### config.mk
export PLATFORM = asap7
export DESIGN_NAME = multicycle_control
export DESIGN_NICKNAME = d
export VERILOG_FILES = /design/src/rtl/multicycle_control.sv
export SDC_FILE = /design/constraint.sdc
export NUM_CORES = 1
export LEC_CHECK = 0
export BUFFER_PORTS_ARGS = -buffer_cell BUFx2_ASAP7_75t_R
export CORE_MARGIN = 2.5
export CORE_UTILIZATION = 50
export CORNER = TC
export DETAILED_ROUTE_END_ITERATION = 8
export PLACE_DENSITY = 0.75
export SLEW_MARGIN = 20
export SYNTH_ARGS = -nofsm -noshare
export SYNTH_HDL_FRONTEND = slang
export SYNTH_SLANG_ARGS = --single-unit
### constraint.sdc
# times in ps, capacitances in fF
create_clock -name clk -period 340 [get_ports clk]
set_clock_uncertainty 5 [all_clocks]
set_input_delay 51 -clock clk [delete_from_list [all_inputs] [get_ports clk]]
set_output_delay 51 -clock clk [all_outputs]
set_load 2 [all_outputs]
### src/rtl/multicycle_control.sv
// Multicycle MIPS control sequencer: spreads each instruction over 3-5 states,
// with memory wait states, an illegal-opcode trap and a retired-instruction counter.
module multicycle_control #(
    parameter int unsigned OP_WIDTH     = 6,
    parameter int unsigned ALUOP_WIDTH  = 3,
    parameter int unsigned CNT_WIDTH    = 32,
    parameter bit          ILLEGAL_TRAP = 1'b1
) (
    input  logic                   clk,
    input  logic                   reset,
    input  logic [OP_WIDTH-1:0]    OP,
    input  logic                   mem_ready,
    output logic                   PCWrite,
    output logic                   PCWriteCond,
    output logic                   BranchNE,
    output logic                   IorD,
    output logic                   MemRead,
    output logic                   MemWrite,
    output logic                   IRWrite,
    output logic                   RegWrite,
    output logic                   ALUSrcA,
    output logic [1:0]             MemtoReg,
    output logic [1:0]             RegDst,
    output logic [2:0]             ALUSrcB,
    output logic [1:0]             PCSource,
    output logic [ALUOP_WIDTH-1:0] ALUOp,
    output logic                   illegal_op,
    output logic                   instr_retired,
    output logic [CNT_WIDTH-1:0]   instr_count
);

    typedef enum logic [3:0] {
        IDLE, FETCH, DECODE, EXEC, ALU_WB, LUI_WB,
        ADDR, MEM, MEM_WB, BRANCH, JUMP, TRAP
    } state_t;

    localparam logic [OP_WIDTH-1:0] OP_R    = OP_WIDTH'(6'h00);
    localparam logic [OP_WIDTH-1:0] OP_J    = OP_WIDTH'(6'h02);
    localparam logic [OP_WIDTH-1:0] OP_JAL  = OP_WIDTH'(6'h03);
    localparam logic [OP_WIDTH-1:0] OP_BEQ  = OP_WIDTH'(6'h04);
    localparam logic [OP_WIDTH-1:0] OP_BNE  = OP_WIDTH'(6'h05);
    localparam logic [OP_WIDTH-1:0] OP_ADDI = OP_WIDTH'(6'h08);
    localparam logic [OP_WIDTH-1:0] OP_ANDI = OP_WIDTH'(6'h0c);
    localparam logic [OP_WIDTH-1:0] OP_ORI  = OP_WIDTH'(6'h0d);
    localparam logic [OP_WIDTH-1:0] OP_LUI  = OP_WIDTH'(6'h0f);
    localparam logic [OP_WIDTH-1:0] OP_LW   = OP_WIDTH'(6'h23);
    localparam logic [OP_WIDTH-1:0] OP_SW   = OP_WIDTH'(6'h2b);

    localparam logic [ALUOP_WIDTH-1:0] ALU_AND   = ALUOP_WIDTH'(3'd0);
    localparam logic [ALUOP_WIDTH-1:0] ALU_OR    = ALUOP_WIDTH'(3'd1);
    localparam logic [ALUOP_WIDTH-1:0] ALU_ADD   = ALUOP_WIDTH'(3'd3);
    localparam logic [ALUOP_WIDTH-1:0] ALU_SUB   = ALUOP_WIDTH'(3'd4);
    localparam logic [ALUOP_WIDTH-1:0] ALU_LUI   = ALUOP_WIDTH'(3'd5);
    localparam logic [ALUOP_WIDTH-1:0] ALU_FUNCT = ALUOP_WIDTH'(3'd7);

    state_t               state;
    state_t               nextState;
    logic [OP_WIDTH-1:0]  opReg;
    logic [CNT_WIDTH-1:0] countReg;

    // State register, opcode latch and retired counter
    always_ff @(posedge clk) begin
        if (reset) begin
            state    <= IDLE;
            opReg    <= '0;
            countReg <= '0;
        end else begin
            state <= nextState;
            if (state == DECODE) begin
                opReg <= OP;
            end
            if (instr_retired) begin
                countReg <= countReg + CNT_WIDTH'(1);
            end
        end
    end

    assign instr_count = countReg;

    // Next-state logic; DECODE dispatches on the live opcode, later states on opReg
    always_comb begin
        nextState = state;
        case (state)
            IDLE:   nextState = FETCH;
            FETCH:  if (mem_ready) nextState = DECODE;
            DECODE: begin
                case (OP)
                    OP_R, OP_ADDI, OP_ORI, OP_ANDI: nextState = EXEC;
                    OP_LUI:                         nextState = LUI_WB;
                    OP_LW, OP_SW:                   nextState = ADDR;
                    OP_BEQ, OP_BNE:                 nextState = BRANCH;
                    OP_J, OP_JAL:                   nextState = JUMP;
                    default:                        nextState = TRAP;
                endcase
            end
            EXEC:   nextState = ALU_WB;
            ALU_WB: nextState = FETCH;
            LUI_WB: nextState = FETCH;
            ADDR:   nextState = MEM;
            MEM: begin
                if (mem_ready) begin
                    nextState = (opReg == OP_LW) ? MEM_WB : FETCH;
                end
            end
            MEM_WB: nextState = FETCH;
            BRANCH: nextState = FETCH;
            JUMP:   nextState = FETCH;
            TRAP:   nextState = ILLEGAL_TRAP ? TRAP : FETCH;
            default: nextState = IDLE;
        endcase
    end

    // Control outputs decoded from state, latched opcode and mem_ready
    always_comb begin
        PCWrite       = 1'b0;
        PCWriteCond   = 1'b0;
        BranchNE      = 1'b0;
        IorD          = 1'b0;
        MemRead       = 1'b0;
        MemWrite      = 1'b0;
        IRWrite       = 1'b0;
        RegWrite      = 1'b0;
        ALUSrcA       = 1'b0;
        MemtoReg      = 2'b00;
        RegDst        = 2'b00;
        ALUSrcB       = 3'b000;
        PCSource      = 2'b00;
        ALUOp         = ALU_AND;
        illegal_op    = 1'b0;
        instr_retired = 1'b0;
        case (state)
            FETCH: begin
                MemRead = 1'b1;
                ALUSrcB = 3'b001;
                ALUOp   = ALU_ADD;
                IRWrite = mem_ready;
                PCWrite = mem_ready;
            end
            DECODE: begin
                ALUSrcB = 3'b011;
                ALUOp   = ALU_ADD;
            end
            EXEC: begin
                ALUSrcA = 1'b1;
                case (opReg)
                    OP_R: begin
                        ALUSrcB = 3'b000;
                        ALUOp   = ALU_FUNCT;
                    end
                    OP_ADDI: begin
                        ALUSrcB = 3'b010;
                        ALUOp   = ALU_ADD;
                    end
                    OP_ORI: begin
                        ALUSrcB = 3'b100;
                        ALUOp   = ALU_OR;
                    end
                    OP_ANDI: begin
                        ALUSrcB = 3'b100;
                        ALUOp   = ALU_AND;
                    end
                    default: ALUSrcB = 3'b000;
                endcase
            end
            ALU_WB: begin
                RegWrite      = 1'b1;
                RegDst        = (opReg == OP_R) ? 2'b01 : 2'b00;
                instr_retired = 1'b1;
            end
            LUI_WB: begin
                RegWrite      = 1'b1;
                MemtoReg      = 2'b11;
                ALUOp         = ALU_LUI;
                instr_retired = 1'b1;
            end
            ADDR: begin
                ALUSrcA = 1'b1;
                ALUSrcB = 3'b010;
                ALUOp   = ALU_ADD;
            end
            MEM: begin
                IorD          = 1'b1;
                MemRead       = (opReg == OP_LW);
                MemWrite      = (opReg == OP_SW);
                instr_retired = mem_ready && (opReg != OP_LW);
            end
            MEM_WB: begin
                RegWrite      = 1'b1;
                MemtoReg      = 2'b01;
                instr_retired = 1'b1;
            end
            BRANCH: begin
                ALUSrcA       = 1'b1;
                ALUOp         = ALU_SUB;
                PCWriteCond   = 1'b1;
                PCSource      = 2'b01;
                BranchNE      = (opReg == OP_BNE);
                instr_retired = 1'b1;
            end
            JUMP: begin
                PCWrite       = 1'b1;
                PCSource      = 2'b10;
                instr_retired = 1'b1;
                if (opReg == OP_JAL) begin
                    RegWrite = 1'b1;
                    RegDst   = 2'b10;
                    MemtoReg = 2'b10;
                end
            end
            TRAP: begin
                illegal_op    = 1'b1;
                instr_retired = !ILLEGAL_TRAP;
            end
            default: illegal_op = 1'b0;
        endcase
    end

endmodule

== After elaboration in Yosys (flattened, before gate mapping) ==
Cells that the tools add are included.

* Flip-flop bits (word level): 42
* Bits in latches: 0
* RAM bits: 0
* Bits in read-only memories: 0
* Output and inout bits: 55
* Memories: 0

* Add/sub/neg operators: 1
* $mul: 0
* Div/mod/pow operators: 0
* $lt $le $gt $ge: 0
* Equal/unequal tests: 31
* Shifts and indexed selects: 0
* Muxes and demuxes: 26
* Bitwise operators: 0
* Reduce and logical (&&, ||, !) cells: 15

{| class="wikitable"
|+ Operator list
! operator !! count
|-
| == test 6 x 4 -> 1 bit, second input constant || 7
|-
| adder 32 x 1 -> 32 bit, second input constant || 1
|-
| case mux 4 bit (7 select lines) || 1
|-
| == test 6 bit, second input constant || 4
|-
| case mux 3 bit (4 select lines) || 2
|-
| case mux 4 bit (5 select lines) || 1
|-
| == test 6 x 2 -> 1 bit, second input constant || 3
|-
| == test 6 x 3 -> 1 bit, second input constant || 3
|-
| == test 4 x 3 -> 1 bit, second input constant || 4
|-
| == test 4 bit, second input constant || 4
|-
| logical NOT 6 bit || 2
|-
| two-way mux 4 bit || 3
|-
| two-way mux 1 bit || 9
|-
| case mux 3 bit (3 select lines) || 1
|-
| OR reduction 3 bit || 3
|-
| == test 4 x 2 -> 1 bit, second input constant || 2
|-
| case mux 1 bit (2 select lines) || 4
|-
| case mux 2 bit (2 select lines) || 2
|-
| OR reduction 2 bit || 4
|-
| != test 6 bit, second input constant || 1
|-
| case mux 2 bit (3 select lines) || 1
|-
| case mux 3 bit (2 select lines) || 1
|-
| OR reduction 6 bit || 1
|-
| OR reduction 5 bit || 1
|-
| other kinds (7) || 8
|}

== Longest topological paths before layout ==
Gate-level depths: netlist of run 1.

* Word-level depth: 4
* Depth in mapped cells: 9
* Depth with buffers taken out: 7

== Worst setup path before layout of run 1 ==
No wires, ideal clock.

* Path type: register -> register
* Start point: register countReg[7], in the netlist instr_count[7]
* End point: register countReg[25], in the netlist instr_count[25]
* Setup time: 21.7 ps
* Arrival time: 293.3 ps
* Required time: 313.3 ps
* Slack: 20.1 ps
* Cell stages (with the launch flop): 7
* Path buffers: 1
* Cell sequence: DFFHQNx1 OR5x1 OR3x2 BUFx2 OR5x1 OR3x1 AOI21x1

* Longest elaborated chain between the ends: 1

{| class="wikitable"
|+ Ends and longest elaborated chain
! item !! RTL line !! text
|-
| start: declaration || 59 || <nowiki>logic [CNT_WIDTH-1:0] countReg;</nowiki>
|-
| start signal: assignment || 73 || <nowiki>countReg <= countReg + CNT_WIDTH'(1);</nowiki>
|-
| adder 32 x 1 -> 32 bit || 73 ||
|}

Every way passes these cells.
A chain may end at the register's enable or synchronous reset.

== Worst setup path in the final report of run 1 ==
* Start point: register state[0]
* End point: output ALUOp[0]

* Longest elaborated chain between the ends: 3

{| class="wikitable"
|+ Ends and longest elaborated chain
! item !! RTL line !! text
|-
| start: declaration || 56 || <nowiki>state_t state;</nowiki>
|-
| start signal: assignment || 68 || <nowiki>state <= nextState;</nowiki>
|-
| == test 4 x 2 -> 1 bit (tied with other cells) || 131 || <nowiki>case (state)</nowiki>
|-
| OR reduction 3 bit (no source line) || - ||
|-
| case mux 3 bit (4 select lines) * || 131 ||
|-
| end: declaration || 26 || <nowiki>output logic [ALUOP_WIDTH-1:0] ALUOp,</nowiki>
|}

Mark *: on every way between the ends. The rest lies on a longest branch, timed or not.

==> metrics.md, run 1 <==
| Metric | Value |
|---|---|
| Sequential cell area fraction in the yosys report | `0.324` |
| Status | `complete, but fails checks` |
| Failing checks | `negative setup slack` |
| Worst EP arrival | `between 200 and 300 ps` |
| Worst r2r dst | `instr_count[24]` |
| Die W | `13.7 µm` |
| GRT overflow | `0` |
| Syn Area/Cell | `0.116 µm²` |
| Final WS setup | `-14.3 ps` |
| Headroom to the max-slew limit | `0.433` |
| Final Setup Violations | `4` |
| Reg2Reg Setup Slack | `between 5 and 6 ps` |
| CTS tree | `built` |
| RSZ-0062 raised after global routing | `true` |
| Maximum VDD drop | `0.00296 V` |
| Synth async-reset ratio | `0` |
| Vias in the first global route | `2,956` |
| Post-DP HPWL | `689 µm` |
| Final nets | `431` |
| CP Cell Sequence | `BUFx3 -> NOR2x2 -> AND3x1 -> AND2x2 -> OR3x1 -> AO221x1 -> BUFx3` |
| TritonCTS Sinks | `42` |
| Clk pwr share | `0.223` |
| Synthesized instance count | `around 330` |
| Routed vias | `3,249` |
| Hold path cells | `3` |
| Core outline area | `72.3 µm²` |
| HP Start | `OP[4]` |
| CTS Buffer Depth | `2` |
| Largest net degree at the start of global routing | `30` |
| Crit-path most repeated cell | `BUFx3` |
| Root Buffer | `BUFx2` |
| Crit path time final | `354 ps` |
| WHS Endpoint | `state[2]` |
| R2R Path Start | `instr_count[5]` |
| Dominant cell type by area after synthesis | `DFFHQNx1` |
| Area grow syn2layout | `29.8%` |
| Startpoint Class | `register` |
| Synth Warn # | `1` |
| Crit path kind | `reg2out` |
| Share of layout cells above drive strength 1 | `0.452` |
| Pleak | `approximately 54 nW` |
| CP endpoint kind | `output port` |
| Synth Register Bits | `42` |
| Number of antenna diodes | `0` |
| Residual DRC | `0` |
| Fin crit share | `1.04` |
| CP Data Required Time | `284 ps` |
| Yosys top cell area share | `0.324` |
| Routed len/inst | `1.93 µm` |
| Hold_ws | `around 18 ps` |
| H-tree Lvls | `2` |
| Switching power | `0.162 mW` |
| Sequential power share | `0.346` |
| Synthesized cell area | `37.8 µm²` |
| Distinct cells, synth | `31` |
| All-layer global routing usage | `0.0562` |
| Initial core utilization | `0.522` |
| Pre-CTS WS | `8.09 ps` |
| Util after Layout | `0.678` |
| Clock slew at reported path FFs | `41 ps` |
| Skew-Pair Late Insertion Delay | `56 ps` |
| GP Congestion | `0.557` |
| Synthesized Nets | `334` |
| Rows | `31` |
| Worst path max stage delay | `~74 ps` |
| Top-count cell post-synth | `INVx1` |
| First-pass GRT wire length | `1.43 mm` |
| Final Hold Viols | `0` |
| Hold Buf Count CTS | `0` |
| Max FO, Critical Path | `5` |
| CTS buffer count | `5` |
| Drt pass-1 iters | `5` |
| Slew @ Worst Pin | `about 180 ps` |
| Initial DRC Count | `66` |
| PD cells | `10,200 mW/mm²` |
| Most common library cells after synthesis | `INVx1 (50), DFFHQNx1 (42), AO21x1 (26)` |
| Io pins | `between 60 and 70` |
| HP Class | `in2reg` |
| Timing-limited maximum frequency | `2820 MHz` |
| Internal power | `0.338 mW` |
| Max Transition Viols Final | `0` |
| Port Buffer Count | `63` |
| R2R cell count | `7` |
| Most used DFF post-synth | `DFFHQNx1` |
| Logic pwr share | `0.432` |
| Final WL | `935 µm` |
| Post-route ant nets | `0` |
| Max-cap viol count | `0` |
| Die Ht | `13.7 µm` |
| Via density | `6.70` |
| CP max stage cell | `DFFHQNx1` |
| DIE AREA | `187 µm²` |
| Net Sw Frac | `0.324` |
| Synth top area cells | `DFFHQNx1 (32%), AO21x1 (6.0%), OAI21x1 (5.9%), INVx1 (5.8%), OR4x1 (4.9%)` |
==> placed cells by master (no fill, tap or decap), drive strengths merged, types with 8 or more instances in the layout <==
cell	count
BUF	116
INV	51
DFFHQN	42
AO21	27
OR3	20
AND3	20
OAI21	19
OR4	18
AND2	17
OA21	14
OA211	12
OR2	10
NAND2	10
NOR2	10
XNOR2	9
OR5	8
==> flip-flops by register name, summed over array words and instances (netlist names) <==
| register | flops |
|---|---|
| instr_count | 32 |
| opReg | 6 |
| state | 4 |
==> area by class of cell <==
class | instances | area [µm²]
fillers | 386 | 23.3
multi-input cells | 214 | 22.5
flip-flops and latches | 42 | 12.2
repair buffers | 108 | 9.03
inverters | 51 | 2.30
well taps | 62 | 1.81
clock buffers | 8 | 1.12
==> layer usage <==
metal	wire, µm	global-route usage	vias to the layer above
M7	0	0	-
M6	0	0	0
M5	32	0.0155	0
M4	83	0.0192	47
M3	473	0.119	196
M2	346	0.117	1685
M1	-	-	1321
==> cell families after synthesis <==
family | after synthesis | synth area share
AO/OA/AOI/OAI | 82 | 0.232
XOR/XNOR | 10 | 0.0425
buffers and inverters | 69 | 0.0973
flip-flops | 42 | 0.324
AND/OR/NAND/NOR | 122 | 0.304
==> worst max-delay path, delay by kind of cell, from the launching register on <==
| kind | cells | cell delay [ps] |
|---|---|---|
| AO/OA/AOI/OAI | 1 | 32 |
| buffers and inverters | 2 | 48 |
| flip-flops | 1 | 74 |
| AND/OR/NAND/NOR | 4 | 88 |
==> metrics by stage <==
step | power (mW) | std cells | TNS [ps] | area (µm²)
floorplan | 0.309 | 325 | 0 | 37.8
global placement | 0.356 | 456 | 0 | 44.8
detailed placement | 0.356 | 456 | 0 | 44.8
CTS | 0.484 | 477 | -33.2 | 47.7
global route | 0.514 | 485 | -113 | 49.0
finish | 0.500 | 485 | -25.4 | 49.0
==> power by group through the flow <==
stage / sequential, mW / clock [mW] / combinational (mW)
floorplan: 0.180 / 0 / 0.130
global placement: 0.180 / 0 / 0.176
detailed placement: 0.180 / 0 / 0.176
CTS: 0.173 / 0.112 / 0.199
global route: 0.174 / 0.116 / 0.225
finish: 0.173 / 0.111 / 0.216
==> timing repair <==
action,CTS,global route
gates cloned,0,0
gates resized for setup,13,19
setup buffers,13,8
pin swaps,8,9
setup endpoints to repair,7,12
==> worst max path at each step <==
stage                         startpoint         endpoint  slack (ps)  cells past startpoint
after floorplan           instr_count[7]  instr_count[25]          20                      6
after global placement    instr_count[5]  instr_count[24]          12                      7
after detailed placement  instr_count[5]  instr_count[24]           8                      7
after CTS                       state[0]         ALUOp[0]         -11                      7
after global routing            state[0]         ALUOp[0]         -24                      7
final                           state[0]         ALUOp[0]         -14                      7
Note: power is estimated with default switching activity, not from simulation.
==> run 2, diff against run 1 <==
REMOVE_ABC_BUFFERS = 1   (was not set)
==> metrics.md, run 2 (synthesis gave the netlist of run 1 again) <==
| Metric | Value |
|---|---|
| Crit path time final | `342 ps (was 354 ps)` |
| Max-cap viol count | `0 (unchanged)` |
| CP max stage cell | `DFFHQNx1 (unchanged)` |
| Timing-limited maximum frequency | `2920 MHz (was 2820 MHz)` |
| CTS tree | `built (unchanged)` |
| Most frequent cells in the layout | `BUFx2 (63), BUFx3 (56), INVx1 (48) (was BUFx2 (58), INVx1 (49), BUFx3 (49))` |
| Area grow syn2layout | `30.7% (was 29.8%)` |
| Largest net degree at the start of global routing | `30 (unchanged)` |
| Final Hold Viols | `0 (unchanged)` |
| CTS Buffer Depth | `2 (unchanged)` |
| Worst path max stage delay | `76 ps (was 74 ps)` |
| Final WS setup | `-2.20 ps (was -14.3 ps)` |
| Delay-heaviest family, CP | `simple AND/OR/NAND/NOR gates (unchanged)` |
| Fin crit share | `1.01 (was 1.04)` |
| Routed vias | `3,330 (was 3,249)` |
| Clock slew at reported path FFs | `38 ps (was 41 ps)` |
| Headroom to the max-slew limit | `0.432 (was 0.433)` |
| Hold_ws | `16.2 ps (was 18.3 ps)` |
| Vias in the first global route | `3,084 (was 2,956)` |
| Io pins | `64 (unchanged)` |
| Final WL | `952 µm (was 935 µm)` |
| CP endpoint kind | `output port (unchanged)` |
| Post-DP HPWL | `691 µm (was 689 µm)` |
| Core outline area | `72.3 µm² (unchanged)` |
| Final Setup Violations | `1 (was 4)` |
| Maximum VDD drop | `0.00244 V (was 0.00296 V)` |
| WP buf/inv | `2 (unchanged)` |
| Max FO, Critical Path | `4 (was 5)` |
| Routed len/inst | `1.93 µm (about the same)` |
| Post-route ant nets | `0 (unchanged)` |
| Number of antenna diodes | `0 (unchanged)` |
| TritonCTS Sinks | `42 (unchanged)` |
| Via density | `6.75 (was 6.70)` |
| Residual DRC | `0 (unchanged)` |
| H-tree Lvls | `2 (unchanged)` |
| Max reg flops | `32 (unchanged)` |
| Die Ht | `13.7 µm (unchanged)` |
| Root Buffer | `BUFx2 (unchanged)` |
| CTS buffer count | `5 (unchanged)` |
| Drt pass-1 iters | `4 (was 5)` |
| Startpoint Class | `register (unchanged)` |
| Pleak | `54.1 nW (was 53.8 nW)` |
| Initial DRC Count | `95 (was 66)` |
| M4 wire length | `75 µm (was 83 µm)` |
| Net Sw Frac | `0.339 (was 0.324)` |
| TNS Setup | `-2.20 ps (was -25.4 ps)` |
| All-layer global routing usage | `0.0591 (was 0.0562)` |
| Switching power | `0.164 mW (was 0.162 mW)` |
| Internal power | `0.319 mW (was 0.338 mW)` |
| Logic pwr share | `0.467 (was 0.432)` |
| GRT overflow | `0 (unchanged)` |
| Clk pwr share | `0.171 (was 0.223)` |
| Rows | `31 (unchanged)` |
| Failing checks | `negative setup slack (unchanged)` |
| Status | `complete, but fails checks (unchanged)` |
| WL M3 | `492 µm (was 473 µm)` |
| CP Data Required Time | `284 ps (about the same)` |
| RSZ-0062 raised after global routing | `true (unchanged)` |
| Die W | `13.7 µm (unchanged)` |
| Initial core utilization | `0.522 (unchanged)` |
| Slew @ Worst Pin | `182 ps (was 181 ps)` |
| Max Transition Viols Final | `0 (unchanged)` |
| Final Cell Area | `49.4 µm² (was 49.0 µm²)` |
| DIE AREA | `187 µm² (unchanged)` |
| M2 Routed Length | `354 µm (was 346 µm)` |
| Skew-Pair Late Insertion Delay | `57 ps (was 56 ps)` |
| Port Buffer Count | `63 (unchanged)` |
| Crit path kind | `reg2out (unchanged)` |
| CP Cell Sequence | `INVx1 -> AND2x2 -> AND3x4 -> OR3x1 -> AO221x1 -> BUFx3 (was BUFx3 -> NOR2x2 -> AND3x1 -> AND2x2 -> OR3x1 -> AO221x1 -> BUFx3)` |
| HP Class | `in2reg (unchanged)` |
| Commonest non-fill, non-tap cell in the layout | `BUFx2 (unchanged)` |
| Total chip power | `0.483 mW (was 0.500 mW)` |
| Sequential power share | `0.362 (was 0.346)` |
| GP Congestion | `0.541 (was 0.557)` |
| PD cells | `9790 mW/mm² (was 10,200 mW/mm²)` |
| Fill cells | `381 (was 386)` |
| First-pass GRT wire length | `1.49 mm (was 1.43 mm)` |
| Final nets | `439 (was 431)` |
| Placed instance area | `44.8 µm² (about the same)` |
| Worst EP arrival | `286 ps (was 298 ps)` |
| Share of layout cells above drive strength 1 | `0.469 (was 0.452)` |
-- run 2: final timing paths --
| check | startpoint | endpoint | slack, ps | depth (start not counted) |
|---|---|---|---|---|
| setup / recovery | state[0] | ALUOp[0] | -2 | 6 |
| hold / removal | OP[4] | state[2] | 16 | 3 |
| setup reg to reg | instr_count[5] | instr_count[24] | 13 | 7 |
| hold reg to reg | instr_count[31] | instr_count[31] | 61 | 3 |
-- run 2: metrics by stage --
step / setup WS (ps) / util / instances
finish: -2.20 / 0.682 / 493
global route: -12.2 / 0.682 / 493
CTS: -2.61 / 0.661 / 482
detailed placement: 13.9 / 0.619 / 455
global placement: 14.5 / 0.619 / 455
floorplan: -0.461 / - / 307
-- run 2: metal layers --
layer / part of all wire / track usage / up-vias
M1: - / - / 1338
M2: 0.37 / 0.122 / 1745
M3: 0.52 / 0.127 / 202
M4: 0.079 / 0.0171 / 45
M5: 0.029 / 0.0176 / 0
M6: 0 / 0 / 0
M7: 0 / 0 / -
-- run 2: timing repair --
action                                  CTS  global route
endpoints found under the setup margin    8            10
setup buffers                            19            12
hold buffers                              0             0
gates resized for setup                  12            17
pin swaps                                10            10
-- run 2: layout make-up --
type	instances	area, µm²	share of cell area
tap	62	1.81	0.0366
sequential	42	12.3	0.248
multi-input combinational	214	22.7	0.461
timing repair buffer	116	9.46	0.192
inverter	51	2.32	0.0470
clock buffer	8	0.758	0.0154
-- run 2: worst register-to-register path: cells and delay by family, from the launching register on --
family	cells	stage delay [ps]
XOR/XNOR	1	28
buffers and inverters	1	33
flip-flops	1	62
AND/OR/NAND/NOR	4	166
AO/OA/AOI/OAI	1	24
-- run 2: power groups by stage --
stage	registers (mW)	logic, mW	clock network (mW)
5_1_grt	0.176	0.235	0.0885
3_3_place_gp	0.183	0.172	0
3_5_place_dp	0.183	0.173	0
6_report	0.175	0.225	0.0829
2_1_floorplan	0.187	0.114	0
4_1_cts	0.173	0.205	0.0840
